==> config.mk <==
export PLATFORM = asap7
export DESIGN_NAME = fetch_decode_queue_flat
export DESIGN_NICKNAME = d
export VERILOG_FILES = /design/src/rtl/fetch_decode_queue_if.sv /design/src/rtl/fetch_decode_queue.sv /design/src/flat_wrapper.sv
export SDC_FILE = /design/constraint.sdc
export NUM_CORES = 1
export LEC_CHECK = 0
export BUFFER_PORTS_ARGS = -buffer_cell BUFx2_ASAP7_75t_R
export CAP_MARGIN = 20
export CORE_MARGIN = 0.5
export CORE_UTILIZATION = 30
export CORNER = TC
export DETAILED_ROUTE_END_ITERATION = 8
export GPL_ROUTABILITY_DRIVEN = 0
export PLACE_DENSITY = 0.56
export SLEW_MARGIN = 10
export SYNTH_ARGS = -nofsm -noshare
export SYNTH_HDL_FRONTEND = slang
export SYNTH_SLANG_ARGS = --single-unit
==> constraint.sdc <==
# times in ps, capacitances in fF
create_clock -name clk -period 469 [get_ports clk]
set_input_delay 93.8 -clock clk [delete_from_list [all_inputs] [get_ports clk]]
set_output_delay 93.8 -clock clk [all_outputs]
set_load 1 [all_outputs]
==> src/rtl/fetch_decode_queue_if.sv <==
// Fetch/decode boundary bundle: fetch-side handshake, decode-side head view, flush.
// The FD_QUEUE_STATS_EN macro adds the occupancy/stall statistics signals.
interface fetch_decode_queue_if #(
  parameter int unsigned DATA_WIDTH = 32,
  parameter int unsigned DEPTH      = 4
);
  localparam int unsigned CW = $clog2(DEPTH) + 1;

  logic                  FlushD;
  logic                  validF;
  logic                  readyF;
  logic [DATA_WIDTH-1:0] instrF;
  logic [DATA_WIDTH-1:0] pcF;
  logic [DATA_WIDTH-1:0] PCPlus4F;
  logic                  validD;
  logic                  readyD;
  logic [DATA_WIDTH-1:0] instrD;
  logic [DATA_WIDTH-1:0] pcD;
  logic [DATA_WIDTH-1:0] PCPlus4D;
  logic [CW-1:0]         count;
`ifdef FD_QUEUE_STATS_EN
  logic [CW-1:0]         peak_occ;
  logic [31:0]           full_stall_cnt;

  modport master (
    output FlushD, validF, instrF, pcF, PCPlus4F, readyD,
    input  readyF, validD, instrD, pcD, PCPlus4D, count, peak_occ, full_stall_cnt
  );
  modport slave (
    input  FlushD, validF, instrF, pcF, PCPlus4F, readyD,
    output readyF, validD, instrD, pcD, PCPlus4D, count, peak_occ, full_stall_cnt
  );
`else
  modport master (
    output FlushD, validF, instrF, pcF, PCPlus4F, readyD,
    input  readyF, validD, instrD, pcD, PCPlus4D, count
  );
  modport slave (
    input  FlushD, validF, instrF, pcF, PCPlus4F, readyD,
    output readyF, validD, instrD, pcD, PCPlus4D, count
  );
`endif
endinterface

==> src/rtl/fetch_decode_queue.sv <==
// DEPTH-entry IF/ID FIFO carrying {instr, pc, PC+4}; empty head reads as a NOP.
// Optional FD_QUEUE_STATS_EN adds peak occupancy and full-stall counters.
module fetch_decode_queue #(
  parameter int unsigned           DATA_WIDTH = 32,
  parameter int unsigned           DEPTH      = 4,
  parameter logic [DATA_WIDTH-1:0] NOP_INSTR  = DATA_WIDTH'(32'h0000_0013)
) (
  input  logic               clk,
  input  logic               rst_n,
  fetch_decode_queue_if.slave q
);
  localparam int unsigned AW = $clog2(DEPTH);
  localparam int unsigned CW = AW + 1;

  typedef struct packed {
    logic [DATA_WIDTH-1:0] instr;
    logic [DATA_WIDTH-1:0] pc;
    logic [DATA_WIDTH-1:0] pc_plus4;
  } entry_t;

  entry_t        mem [DEPTH];
  entry_t        head;
  logic [AW-1:0] rd_ptr;
  logic [AW-1:0] wr_ptr;
  logic [CW-1:0] cnt;
  logic [CW-1:0] cnt_nxt;
  logic          full;
  logic          empty;
  logic          push;
  logic          pop;

  assign full  = (cnt == CW'(DEPTH));
  assign empty = (cnt == '0);
  // Flush wins over both sides; readyF comes from occupancy only.
  assign push  = q.validF && !full && !q.FlushD;
  assign pop   = !empty && q.readyD && !q.FlushD;

  always_comb begin
    cnt_nxt = cnt;
    if (q.FlushD)
      cnt_nxt = '0;
    else if (push && !pop)
      cnt_nxt = cnt + CW'(1);
    else if (!push && pop)
      cnt_nxt = cnt - CW'(1);
  end

  // Pointer and occupancy state.
  always_ff @(posedge clk or negedge rst_n) begin
    if (!rst_n) begin
      rd_ptr <= '0;
      wr_ptr <= '0;
      cnt    <= '0;
    end else begin
      cnt <= cnt_nxt;
      if (q.FlushD) begin
        rd_ptr <= '0;
        wr_ptr <= '0;
      end else begin
        if (push) wr_ptr <= wr_ptr + AW'(1);
        if (pop)  rd_ptr <= rd_ptr + AW'(1);
      end
    end
  end

  // Entry storage is deliberately not reset.
  always_ff @(posedge clk) begin
    if (push) mem[wr_ptr] <= entry_t'{q.instrF, q.pcF, q.PCPlus4F};
  end

  assign head       = mem[rd_ptr];
  assign q.readyF   = !full;
  assign q.validD   = !empty;
  assign q.count    = cnt;
  assign q.instrD   = empty ? NOP_INSTR : head.instr;
  assign q.pcD      = empty ? '0 : head.pc;
  assign q.PCPlus4D = empty ? '0 : head.pc_plus4;

`ifdef FD_QUEUE_STATS_EN
  logic [CW-1:0] peak_q;
  logic [31:0]   stall_q;

  // Statistics survive flush; only reset clears them.
  always_ff @(posedge clk or negedge rst_n) begin
    if (!rst_n) begin
      peak_q  <= '0;
      stall_q <= '0;
    end else begin
      if (cnt_nxt > peak_q) peak_q <= cnt_nxt;
      if (q.validF && full && (stall_q != 32'hFFFF_FFFF)) stall_q <= stall_q + 32'd1;
    end
  end

  assign q.peak_occ       = peak_q;
  assign q.full_stall_cnt = stall_q;
`endif
endmodule

==> src/flat_wrapper.sv <==
// flat-port wrapper written by rule: the top's interface ports become plain ports
module fetch_decode_queue_flat 
#(
  parameter int unsigned           DATA_WIDTH = 32,
  parameter int unsigned           DEPTH      = 4,
  parameter logic [DATA_WIDTH-1:0] NOP_INSTR  = DATA_WIDTH'(32'h0000_0013)
)
  (clk, rst_n, q_FlushD, q_validF, q_instrF, q_pcF, q_PCPlus4F, q_readyD, q_readyF, q_validD, q_instrD, q_pcD, q_PCPlus4D, q_count);
  fetch_decode_queue_if #(.DATA_WIDTH(DATA_WIDTH), .DEPTH(DEPTH)) q_i ();
  input  logic clk;
  input  logic rst_n;
  input wire logic [$bits(q_i.FlushD)-1:0] q_FlushD;
  input wire logic [$bits(q_i.validF)-1:0] q_validF;
  input wire logic [$bits(q_i.instrF)-1:0] q_instrF;
  input wire logic [$bits(q_i.pcF)-1:0] q_pcF;
  input wire logic [$bits(q_i.PCPlus4F)-1:0] q_PCPlus4F;
  input wire logic [$bits(q_i.readyD)-1:0] q_readyD;
  output wire logic [$bits(q_i.readyF)-1:0] q_readyF;
  output wire logic [$bits(q_i.validD)-1:0] q_validD;
  output wire logic [$bits(q_i.instrD)-1:0] q_instrD;
  output wire logic [$bits(q_i.pcD)-1:0] q_pcD;
  output wire logic [$bits(q_i.PCPlus4D)-1:0] q_PCPlus4D;
  output wire logic [$bits(q_i.count)-1:0] q_count;
  assign q_i.FlushD = q_FlushD;
  assign q_i.validF = q_validF;
  assign q_i.instrF = q_instrF;
  assign q_i.pcF = q_pcF;
  assign q_i.PCPlus4F = q_PCPlus4F;
  assign q_i.readyD = q_readyD;
  assign q_readyF = q_i.readyF;
  assign q_validD = q_i.validD;
  assign q_instrD = q_i.instrD;
  assign q_pcD = q_i.pcD;
  assign q_PCPlus4D = q_i.PCPlus4D;
  assign q_count = q_i.count;
  fetch_decode_queue #(.DATA_WIDTH(DATA_WIDTH), .DEPTH(DEPTH), .NOP_INSTR(NOP_INSTR)) u_core (.clk(clk), .rst_n(rst_n), .q(q_i));
endmodule
* Yosys cells after proc, flatten, opt, wreduce, memory -nomap -nowiden
Memories as Yosys holds them, arrays and structs flattened.
Cells that the tools add are included.
** Storage, ports and cells
- Input port bits :: 101
- Bits in registers :: 7
- Memories kept :: 1
- RAM bits :: 384
- Output and inout bits :: 101
- Word-level logic and storage cells :: 36
** Cells by class
- Equality and inequality tests :: 1
- Muxes and demuxes :: 12
- Reductions and logical operators :: 15
- Add/sub/neg operators :: 4
** Memory list
- u_core.mem :: words 4, bits a word 96, read ports 1, clocked after Yosys merged registers in 0, write ports 1, line fetch_decode_queue.sv:21 : entry_t mem [DEPTH];
** Operators with widths (number)
- $mux 32 :: 3
- $mux 3 :: 3
- $mux 2 :: 4
- $logic_and 1x1->1 :: 6
- $logic_not 1->1 :: 5
- $add 2x1->2 const B :: 2
- $reduce_bool 2->1 :: 2
- $add 3x1->3 const B :: 1
- $eq 3x3->1 const B :: 1
- $logic_not 3->1 :: 1
- $reduce_bool 3->1 :: 1
- $sub 3x1->3 const B :: 1
- $mux 1 :: 2

* Logic depth before layout (Yosys ltp)
Gate-level depths: netlist of the first run.
- Depth in word-level cells :: 9
- Mapped depth :: 12
- Mapped depth without buffers :: 9

* Worst setup path after synthesis of the first run
No wires, ideal clock.
- Path kind :: in2reg
- From :: in q_validF
- To :: reg u_core.cnt[2], in the netlist u_core.q.count[2]
- Stages on the path :: 11
- Arrival :: 361.6 ps
- Data required time :: 450.2 ps
- Path buffers :: 4
- Setup time :: 18.8 ps
- Slack :: 88.6 ps
- Path through :: BUFx2 OA211x2 BUFx6f BUFx12f BUFx3 OAI21x1 FAx1 INVx1 AND4x1 OR3x1 OA21x2
** Between the ends
- Word-level cells in the longest chain between the ends :: 5
- Elaborated cells on any way between the ends :: 8
- Those cells by class :: mux (2); reduce/logical (6)
** RTL lines
- start: declaration :: line flat_wrapper.sv:13 : input wire logic [$bits(q_i.validF)-1:0] q_validF;
- $logic_and 1x1->1 (*) (2 in a row) :: line fetch_decode_queue.sv:35 : assign push = q.validF && !full && !q.FlushD;
- $logic_and 1x1->1 or $logic_not 1->1 (tied branches) :: line fetch_decode_queue.sv:42, fetch_decode_queue.sv:44
- $mux 3 or $logic_and 1x1->1 (tied branches) :: line fetch_decode_queue.sv:42, fetch_decode_queue.sv:44
- $mux 3 or $reduce_bool 3->1 (tied branches)
- end signal: assignment :: line fetch_decode_queue.sv:55 : cnt <= cnt_nxt;
- end: declaration :: line fetch_decode_queue.sv:25 : logic [CW-1:0] cnt;
Mark *: on every way between the ends. The rest lies on a longest branch, timed or not.
A chain may end at the register's enable or synchronous reset.

* Worst setup path in the final report of the first run
- From :: reg u_core.rd_ptr[0]
- To :: out q_instrD[22]
** Between the ends
- Word-level cells in the longest chain between the ends :: 2
** RTL lines
- start: declaration :: line fetch_decode_queue.sv:23 : logic [AW-1:0] rd_ptr;
- start signal: assignment :: line fetch_decode_queue.sv:61 : if (pop) rd_ptr <= rd_ptr + AW'(1);
- $mem_v2 4x96
- $mux 32 :: line fetch_decode_queue.sv:75 : assign q.instrD = empty ? NOP_INSTR : head.instr;
- end: declaration :: line flat_wrapper.sv:20 : output wire logic [$bits(q_i.instrD)-1:0] q_instrD;
Every way passes these cells.

==> impl_metrics.py, run 1 <==
metrics = {
    "global_routing": {
        "grt_pass1_wl_um": 10100,
        "grt_max_degree": 101,
        "grt_pass1_vias": 17800,
        "grt_overflow": 0,
        "grt_usage_pct": 7.92,
    },
    "route": {
        "dr_wl_m3_um": 3370,
        "wire_per_inst_um": 2.72,
        "routed-wl-m4_um": 548,
        "num_vias": 19200,
        "routed_via_density": 7.71,
        "drc": 0,
        "drt-initial-drc-count": 313,
        "wirelength_m2_um": 2630,
        "postRouteAntennaNets": 0,
        "finalWirelength_um": 6770,
        "drt-pass1-iter-count": 4,
    },
    "layout": {
        "drive_gt1_share_pct": 42.7,
        "diodes": 0,
        "stdcell_count": 2486,
        "syn_to_final_growth_pct": 7.34,
        "fin_nets": 2287,
        "final_area_um2": 303,
    },
    "die": {
        "core_um2": 934,
        "fp-row-count": 113,
        "die_y_um": 31.7,
        "die_w_um": 31.7,
        "die_area_mm2": 0.00100,
        "start_util_pct": 30.3,
        "ios": 202,
    },
    "power": {
        "p_comb_share_pct": 43.7,
        "vdd_drop_max_v": 0.00433,
        "p_leak_nw": 255,
        "swShare_pct": 33.5,
        "p_seq_share_pct": 42.0,
        "pwr-share-clk_pct": 14.3,
        "pwr_density_cell_mw_per_mm2": 18400,
        "p_int_mw": 3.72,
        "p_sw_mw": 1.88,
    },
    "clock_network": {
        "clock_latency_ps": 96,
        "tritoncts": "done",
        "cts_num_sinks": 391,
        "cts_inserted_buffers": 24,
        "clock_path_buffers": 3,
        "htreeDepth": 1,
        "path_clk_slew_ps": 17,
        "cts-root-buf": "BUFx8",
    },
    "timing": {
        "slew-limit-headroom_pct": -19.7,
        "fin_skew_ps": 9.23,
        "clock.fmax_mhz": 2160,
        "setup_violations": 0,
        "period_share_pct": 98.7,
        "rsz0062_at_grt": "yes",
        "finalCriticalPeriod_ps": 463,
        "hold_viol": 0,
        "maxSlewViolCount": 60,
        "worst_pin_slew_ps": 383,
    },
    "setup_path": {
        "start_kind": "flop",
        "worst-path-max-fanout": 46,
        "cp_data_arrival_time_ps": 369,
        "r2r-start": "u_core.q.count[1]$_DFFE_PN0P_",
        "path_cells": "BUFx6f > BUFx12f > NAND2x1 > OA211x2 > OA21x2 > BUFx2",
        "cp_num_buf_inv": 3,
        "crit_slowest_cell": "DFFASRHQNx1",
        "startpoint": "u_core.rd_ptr[0]$_DFFE_PN0P_",
        "critPathKind": "reg -> out",
        "endpoint_kind": "primary output",
        "cp_top_family": "flip-flops",
        "slowest_delay_ps": 80,
        "cp.required_ps": 375,
        "rrSetupSlack_ps": 15,
    },
    "synthesis": {
        "yosysWarnings": 1,
        "syn_inst": 2088,
        "yosysSeqAreaShare_pct": 40.5,
        "synth_top_area_share_pct": 39.6,
        "synth.area.top_cells": "DFFHQNx1 40%, AOI21x1 16%, AO21x2 12%",
        "avgSynthCellArea_um2": 0.135,
        "synth_area_um2": 283,
        "synth-async-reset-ratio_pct": 1.79,
        "ys_ff_latch": 391,
        "yosysTopAreaCell": "DFFHQNx1",
        "synth_flop_cell": "DFFHQNx1",
        "synth.distinct_cells": 31,
    },
    "min_path": {
        "hold_path.class": "in -> async",
    },
    "run_status": {
        "outcome": "finished, violations left",
        "failed_checks": "slew limit",
    },
    "placement": {
        "dpl-instance-area_um2": 291,
        "port_buffers": 201,
        "placed_cells": 2430,
        "dp_hpwl_um": 4030,
    },
    "flow_run": {
        "cap_violations": 0,
    },
}
==> synth_stat cells (2+ instances only) <==
cell type	instances
AND2x2	6
AND2x4	4
AND3x1	3
AO21x1	65
AO21x2	320
AOI21x1	385
BUFx12f	35
BUFx2	124
BUFx3	25
BUFx4	9
BUFx6f	6
DFFASRHQNx1	7
DFFHQNx1	384
INVx1	201
NAND2x1	200
NOR2x1	3
OA211x2	195
OA21x2	94
OR3x1	9
OR5x1	2
==> placed cells by master, fill, tap and decap left out, types with 4 or more instances in the layout <==
| master | instances |
|---|---|
| BUFx8 | 4 |
| AND2x2 | 6 |
| INVx1 | 199 |
| NAND2x2 | 6 |
| BUFx10 | 8 |
| BUFx16f | 24 |
| BUFx6f | 26 |
| BUFx3 | 24 |
| OA21x2 | 94 |
| AOI21x1 | 385 |
| TIEHIx1 | 7 |
| NAND2x1 | 195 |
| OA211x2 | 195 |
| BUFx4f | 5 |
| BUFx2 | 206 |
| OR3x1 | 9 |
| DFFHQNx1 | 384 |
| INVx3 | 5 |
| AO21x2 | 320 |
| AND2x4 | 4 |
| DFFASRHQNx1 | 7 |
| AO21x1 | 65 |
==> per-stage QoR <==
| stage | util (%) | hold WS, ps | setup slack (ps) | total power, mW | TNS [ps] |
|---|---|---|---|---|---|
| after global placement | 31.1 | 67.2 | 76.2 | 4.78 | 0 |
| after floorplan | - | 66.1 | 88.6 | 4.41 | 0 |
| final | 32.5 | 9.60 | 5.87 | 5.60 | 0 |
| after CTS | 32.3 | 1.89 | 0.823 | 5.62 | 0 |
| after detailed placement | 31.1 | 67.4 | 68.7 | 4.83 | 0 |
| after global routing | 32.5 | 2.38 | -14.5 | 5.81 | -67.5 |
==> kinds of logic after synthesis <==
logic type,synth area share [%]
compound gates,41.0
xor+xnor,0.0567
fa+ha+maj,0.0722
buf+inv,11.0
flops,40.5
other cells,0.0155
simple gates,7.29
==> sequential cells by signal, summed over array words and instances (netlist names) <==
| signal | cells |
|---|---|
| u_core.wr_ptr | 2 |
| u_core.rd_ptr | 2 |
| u_core.q.count | 3 |
| u_core.mem | 384 |
==> metal layers <==
metal  track usage [%]  share of wire [%]
M7                   0                  0
M2                18.0                 39
M6                   0                  0
M5                1.62                3.3
M4                1.87                8.1
M3                16.8                 50
==> area by class of cell <==
type	instances	area, um^2
clock inverter	6	0.525
multi-input combinational	1294	137
tap	283	8.25
inverter	202	8.98
clock buffer	38	9.74
fill	4234	631
sequential	391	115
tie	7	0.306
timing repair buffer	265	23.9
==> final timing paths <==
path                                                 end  depth (start not counted)
min in group clk              u_core.mem[3][0]$_DFFE_PP_                          2
hold reg to reg               u_core.mem[3][2]$_DFFE_PP_                          2
setup / recovery                            q_instrD[22]                          6
max in group asynchronous   u_core.wr_ptr[0]$_DFFE_PN0P_                          2
hold / removal             u_core.q.count[1]$_DFFE_PN0P_                          2
setup reg to reg             u_core.mem[3][92]$_DFFE_PP_                          6
==> power groups by stage <==
| stage | Sequential (mW) | Combinational [mW] | Clock [mW] |
|---|---|---|---|
| 6_report | 2.35 | 2.45 | 0.801 |
| 5_1_grt | 2.39 | 2.59 | 0.842 |
| 4_1_cts | 2.36 | 2.45 | 0.814 |
| 3_5_place_dp | 2.40 | 2.43 | 0 |
| 3_3_place_gp | 2.38 | 2.40 | 0 |
| 2_1_floorplan | 2.35 | 2.06 | 0 |
==> worst register-to-register path: stages (launching register included) <==
cell,delay [ps]
DFFASRHQNx1,73
BUFx3,30
NAND2x2,17
OA211x2,71
BUFx24,58
AOI21x1,160
AO21x2,35
==> what timing repair did <==
action	in CTS	in global routing
pin swaps	0	13
setup buffers	5	5
hold buffers	1	0
gates resized for setup	10	25
endpoints found under the setup margin	96	83
endpoints found under the hold margin	7	0
gates cloned	0	1
No activity file was read; power rests on OpenSTA's default activity.
==> run 2, diff against run 1 <==
==> constraint.sdc (replaced) <==
# times in ps, capacitances in fF
create_clock -name clk -period 469 [get_ports clk]
set_input_delay 117.25 -clock clk [delete_from_list [all_inputs] [get_ports clk]]
set_output_delay 117.25 -clock clk [all_outputs]
set_load 1 [all_outputs]
==> impl_metrics.py, run 2 (synthesis gave the netlist of run 1 again) <==
metrics = {
    "power": {
        "vdd_drop_max_v": 0.00377,
        "p_seq_share_pct": 41.7,
        "finalPower_mw": 5.64,
        "pwr-share-clk_pct": 14.1,
        "p_leak_nw": 261,
        "p_comb_share_pct": 44.2,
        "pwr_density_cell_mw_per_mm2": 18400,
        "p_sw_mw": 1.89,
        "p_int_mw": 3.74,
        "swShare_pct": 33.6,
    },
    "timing": {
        "worst_pin_slew_ps": 249,
        "fin_skew_ps": 8.97,
        "maxSlewViolCount": 0,
        "fin_ws_ps": -0.660,
        "period_share_pct": 100,
        "setup_violations": 1,
        "hold_viol": 0,
        "rsz0062_at_grt": "yes",
        "clock.fmax_mhz": 2130,
        "slew-limit-headroom_pct": 22.2,
        "finalCriticalPeriod_ps": 470,
    },
    "setup_path": {
        "endpoint_kind": "primary output",
        "worst-path-max-fanout": 27,
        "cp_data_arrival_time_ps": 352,
        "cp.required_ps": 352,
        "slowest_delay_ps": 65,
        "rrSetupSlack_ps": 87,
        "crit_slowest_cell": "DFFASRHQNx1",
        "critPathKind": "reg -> out",
        "start_kind": "flop",
        "path_cells": "BUFx12 > BUFx12f > OA211x2 > OR3x1 > BUFx3",
        "reg2reg_depth": 6,
    },
    "layout": {
        "stdcell_count": 2493,
        "largest_register": "u_core.mem",
        "syn_to_final_growth_pct": 8.24,
        "final_common_cell": "AOI21x1",
        "drive_gt1_share_pct": 42.8,
        "fillCellCount": 4228,
        "diodes": 0,
        "largest_reg_flops": 384,
        "final_cell_mix": "385 x AOI21x1, 384 x DFFHQNx1, 320 x AO21x2, 202 x BUFx2, 199 x INVx1",
        "fin_nets": 2296,
    },
    "die": {
        "die_area_mm2": 0.00100,
        "core_um2": 934,
        "die_y_um": 31.7,
        "ios": 202,
        "fp-row-count": 113,
        "start_util_pct": 30.3,
        "die_w_um": 31.7,
    },
    "route": {
        "wire_per_inst_um": 2.89,
        "drc": 0,
        "drt-pass1-iter-count": 4,
        "postRouteAntennaNets": 0,
        "routed_via_density": 7.86,
        "drt-initial-drc-count": 358,
        "num_vias": 19600,
        "finalWirelength_um": 7200,
    },
    "global_routing": {
        "grt_usage_pct": 8.37,
        "grt_max_degree": 97,
        "grt_pass1_wl_um": 10500,
        "grt_overflow": 0,
        "grt_pass1_vias": 17900,
    },
    "flow_run": {
        "cap_violations": 0,
    },
    "clock_network": {
        "tritoncts": "done",
        "path_clk_slew_ps": 18,
        "clock_path_buffers": 3,
        "htreeDepth": 1,
        "cts_inserted_buffers": 24,
        "cts_num_sinks": 391,
        "clock_latency_ps": 96,
        "cts-root-buf": "BUFx8",
        "cts_hold_buf": 0,
    },
    "run_status": {
        "outcome": "finished, violations left",
        "failed_checks": "setup timing",
    },
    "placement": {
        "placed_cells": 2431,
        "dp_hpwl_um": 4160,
        "port_buffers": 201,
    },
    "min_path": {
        "hold_path.class": "in -> async",
    },
}
[run 2: final cells by class]
cell class                      count  area [um^2]  share of cell area, %
Clock buffer                       39         9.77                   3.19
Timing Repair inverter              1       0.0875                 0.0286
Tap cell                          283         8.25                   2.70
Sequential cell                   391          115                   37.5
Clock inverter                      3        0.496                  0.162
Timing Repair Buffer              273         26.3                   8.60
Multi-Input combinational cell   1294          137                   44.8
Tie cell                            7        0.306                  0.100
Inverter                          202         9.00                   2.94
[run 2: worst max-delay path, delay by kind of cell, from the launching register on]
| kind | cells | cell delay (ps) |
|---|---|---|
| compound gates | 1 | 36 |
| buf+inv | 3 | 96 |
| flops | 1 | 65 |
| simple gates | 1 | 37 |
[run 2: worst paths after layout]
kind | from | to
min in group clk | q_PCPlus4F[0] | u_core.mem[3][0]$_DFFE_PP_
max in group asynchronous | rst_n | u_core.q.count[0]$_DFFE_PN0P_
setup reg to reg | u_core.q.count[0]$_DFFE_PN0P_ | u_core.mem[1][84]$_DFFE_PP_
hold reg to reg | u_core.mem[3][14]$_DFFE_PP_ | u_core.mem[3][14]$_DFFE_PP_
hold / removal | rst_n | u_core.rd_ptr[0]$_DFFE_PN0P_
setup / recovery | u_core.rd_ptr[0]$_DFFE_PN0P_ | q_instrD[0]
[run 2: power groups by stage]
| stage | Clock (mW) | Sequential, mW | Combinational [mW] |
|---|---|---|---|
| final | 0.795 | 2.35 | 2.49 |
| after global routing | 0.836 | 2.38 | 2.64 |
| after CTS | 0.806 | 2.35 | 2.49 |
| after detailed placement | 0 | 2.39 | 2.41 |
| after global placement | 0 | 2.38 | 2.39 |
| after floorplan | 0 | 2.35 | 2.06 |
[run 2: routing by layer]
metal,vias to the layer above,track usage [%],wire length (um)
M2,11000,19.8,2860
M5,0,1.83,254
M4,165,1.99,602
M1,7358,-,-
M6,0,0,0
M7,-,0,0
M3,1056,17.0,3480
[run 2: stage by stage]
stage,TNS (ps),util (%),hold slack (ps),worst slack (ps),area (um^2)
finish,-0.660,32.8,14.5,-0.660,306
global route,-567,32.8,6.91,-13.7,306
CTS,-96.6,32.6,8.26,-4.91,305
detailed placement,0,31.1,67.6,60.8,291
global placement,0,31.1,67.2,64.1,291
floorplan,0,-,66.1,65.1,283
[run 2: what timing repair did]
action,4_1_cts,5_1_grt
setup buffers,7,0
gates resized for setup,42,18
setup endpoints to repair,97,90
pin swaps,3,1
cloned,9,4
==> run 3, diff against run 2 <==
--- a/config.mk
+++ b/config.mk
@@ -5,6 +5,7 @@
 export SDC_FILE = /design/constraint.sdc
 export NUM_CORES = 1
 export LEC_CHECK = 0
+export ABC_AREA = 1
 export BUFFER_PORTS_ARGS = -buffer_cell BUFx2_ASAP7_75t_R
 export CAP_MARGIN = 20
 export CORE_MARGIN = 0.5
==> impl_metrics.py, run 3 <==
metrics = {
    "placement": {
        "port_buffers": 201,
        "dp_hpwl_um": 4490,
        "dpl-instance-area_um2": 305,
        "place_ws_ps": 49.8,
    },
    "synthesis": {
        "yosysSeqAreaShare_pct": 39.7,
        "yosysMostFrequentCell": "AO21x1",
        "syn_inst": 2367,
        "synth_area_um2": 289,
        "synthSimpleGateAreaFrac_pct": 20.2,
        "yosysTopAreaCell": "DFFHQNx1",
        "synthTopCellsByCount": "576 x AO21x1, 510 x NAND2x1, 384 x DFFHQNx1, 306 x INVx1, 200 x OAI21x1",
        "synth_top_area_share_pct": 38.8,
        "synth.area.top_cells": "DFFHQNx1 39%, AO21x1 17%, NAND2x1 15%",
        "synth-adder-area-share_pct": 0.0707,
        "synth.distinct_cells": 22,
        "synth_comb_area_leader": "compound AO/OA/AOI/OAI gates",
        "ys_ff_latch": 391,
        "avgSynthCellArea_um2": 0.122,
        "synth_flop_cell": "DFFHQNx1",
        "yosysWarnings": 1,
        "synthXorXnorAreaFrac_pct": 0.0556,
        "synth_compound_area_share_pct": 29.5,
        "synth-async-reset-ratio_pct": 1.79,
    },
    "timing": {
        "hold_viol": 0,
        "setup_violations": 0,
        "fin_ws_ps": 12.2,
        "final.setup.tns_ps": 0,
        "slew-limit-headroom_pct": 33.5,
        "clock.fmax_mhz": 2190,
        "fin_skew_ps": 7.78,
        "period_share_pct": 97.4,
        "maxSlewViolCount": 0,
        "finalCriticalPeriod_ps": 457,
        "rsz0062_at_grt": "yes",
        "worst_pin_slew_ps": 213,
    },
    "global_routing": {
        "grt_max_degree": 70,
        "grt_usage_pct": 8.57,
        "grt_overflow": 0,
        "grt_pass1_wl_um": 11100,
        "grt_pass1_vias": 19400,
    },
    "clock_network": {
        "clock_path_buffers": 3,
        "cts_hold_buf": 0,
        "path_clk_slew_ps": 16,
        "clock_latency_ps": 95,
        "htreeDepth": 1,
        "tritoncts": "done",
        "cts-root-buf": "BUFx8",
        "cts_inserted_buffers": 25,
        "cts_num_sinks": 391,
    },
    "setup_path": {
        "cp.required_ps": 352,
        "endpoint_kind": "primary output",
        "cp_data_arrival_time_ps": 340,
        "reg2reg_depth": 8,
        "start_kind": "flop",
        "critPathKind": "reg -> out",
        "r2r-start": "u_core.q.count[0]$_DFFE_PN0P_",
        "worst-path-max-fanout": 24,
        "r2r_end": "u_core.mem[3][93]$_DFFE_PP_",
        "rrSetupSlack_ps": 91,
    },
    "layout": {
        "fin_nets": 2636,
        "largest_register": "u_core.mem",
        "final_common_cell": "AO21x1",
        "syn_to_final_growth_pct": 11.5,
        "fillCellCount": 4441,
        "largest_reg_flops": 384,
        "final_area_um2": 322,
        "final_cell_mix": "576 x AO21x1, 510 x NAND2x1, 384 x DFFHQNx1, 303 x INVx1, 200 x OAI21x1",
        "drive_gt1_share_pct": 17.6,
        "diodes": 0,
    },
    "die": {
        "die_w_um": 32.0,
        "fp-row-count": 114,
        "die_y_um": 32.0,
        "start_util_pct": 30.3,
        "die_area_mm2": 0.00103,
        "ios": 202,
        "core_um2": 952,
    },
    "route": {
        "drc": 0,
        "top_layer_used": "M5",
        "dr_wl_m3_um": 3690,
        "routed-wl-m4_um": 586,
        "wirelength_m2_um": 3110,
        "routed_via_density": 7.26,
        "wire_per_inst_um": 2.66,
        "finalWirelength_um": 7540,
        "postRouteAntennaNets": 0,
        "drt-initial-drc-count": 299,
        "drt-pass1-iter-count": 4,
        "num_vias": 20600,
    },
    "flow_run": {
        "cap_violations": 0,
    },
    "run_status": {
        "outcome": "complete, no violations",
    },
    "power": {
        "vdd_drop_max_v": 0.00473,
        "p_leak_nw": 284,
        "pwr_density_cell_mw_per_mm2": 15900,
    },
    "min_path": {
        "hold_path.class": "in -> async",
    },
}
-- run 3: cell types whose count changed after synthesis, moves of 12 or more --
| cell | before | now |
|---|---|---|
| AO21x1 | 65 | 576 |
| AO21x2 | 320 | 0 |
| NAND2x1 | 200 | 510 |
| AOI21x1 | 385 | 97 |
| OAI21x1 | 1 | 200 |
| OA211x2 | 195 | 0 |
| INVx1 | 201 | 306 |
| OA21x2 | 94 | 0 |
| NAND2x2 | 1 | 82 |
| BUFx12f | 35 | 10 |
| BUFx3 | 25 | 37 |
-- run 3: power by group --
group	switching [mW]	internal, mW
combinational	1.23	1.10
clock	0.369	0.431
sequential	0.227	1.77
total	1.83	3.30
-- run 3: worst max path at each step --
stage / from / cells past startpoint / endpoint
floorplan: q_FlushD / 12 / u_core.q.count[2]$_DFFE_PN0P_
global placement: q_FlushD / 12 / u_core.q.count[2]$_DFFE_PN0P_
detailed placement: q_FlushD / 12 / u_core.q.count[2]$_DFFE_PN0P_
CTS: u_core.rd_ptr[0]$_DFFE_PN0P_ / 7 / q_instrD[6]
global route: u_core.q.count[0]$_DFFE_PN0P_ / 5 / q_instrD[4]
finish: u_core.q.count[0]$_DFFE_PN0P_ / 5 / q_PCPlus4D[0]
-- run 3: layout make-up --
type	instances	area [um^2]	area share, %
tap	286	8.34	2.59
multi-input combinational	1485	144	44.7
timing repair inverter	2	0.131	0.0408
tie	7	0.306	0.0951
inverter	309	13.8	4.30
sequential	391	115	35.6
timing repair buffer	313	30.7	9.53
clock buffer	37	9.61	2.98
clock inverter	5	0.496	0.154
-- run 3: what timing repair did --
action	in CTS	in global routing
setup buffers	14	2
gates cloned	9	6
pin swaps	2	4
resized for setup	35	49
setup endpoints to repair	96	96
-- run 3: kinds of logic (layout without fill, tap and decap cells) --
| logic type | count (synthesis) | after routing |
|---|---|---|
| DFF | 391 | 391 |
| AOI/OAI and AO/OA | 873 | 873 |
| buffers and inverters | 490 | 666 |
| xor gates and xnor gates | 1 | 1 |
| other | 1 | 7 |
| adders and majority gates | 1 | 1 |
| and+or+nand+nor | 610 | 610 |
-- run 3: worst max-delay path, cell delays in order (launching register included) --
cell and delay [ps]:
DFFASRHQNx1 74, NAND3x2 38, INVx8 25, BUFx12f 37
AOI21x1 20, BUFx3 21
-- run 3: per-stage QoR --
stage	utilization, %	hold slack (ps)	instances	power (mW)
after floorplan	-	61.1	2373	3.76
after global placement	32.0	62.1	2762	4.22
after detailed placement	32.0	62.5	2762	4.25
after CTS	33.5	11.0	2827	5.10
after global routing	33.8	11.3	2835	5.33
final	33.8	19.0	2835	5.13
-- run 3: per-layer routing --
layer	vias to the layer above	GRT usage, %
M4	164	1.41
M3	1136	17.7
M2	11400	21.1
M7	-	0
M1	7828	-
M6	0	0
M5	0	1.38
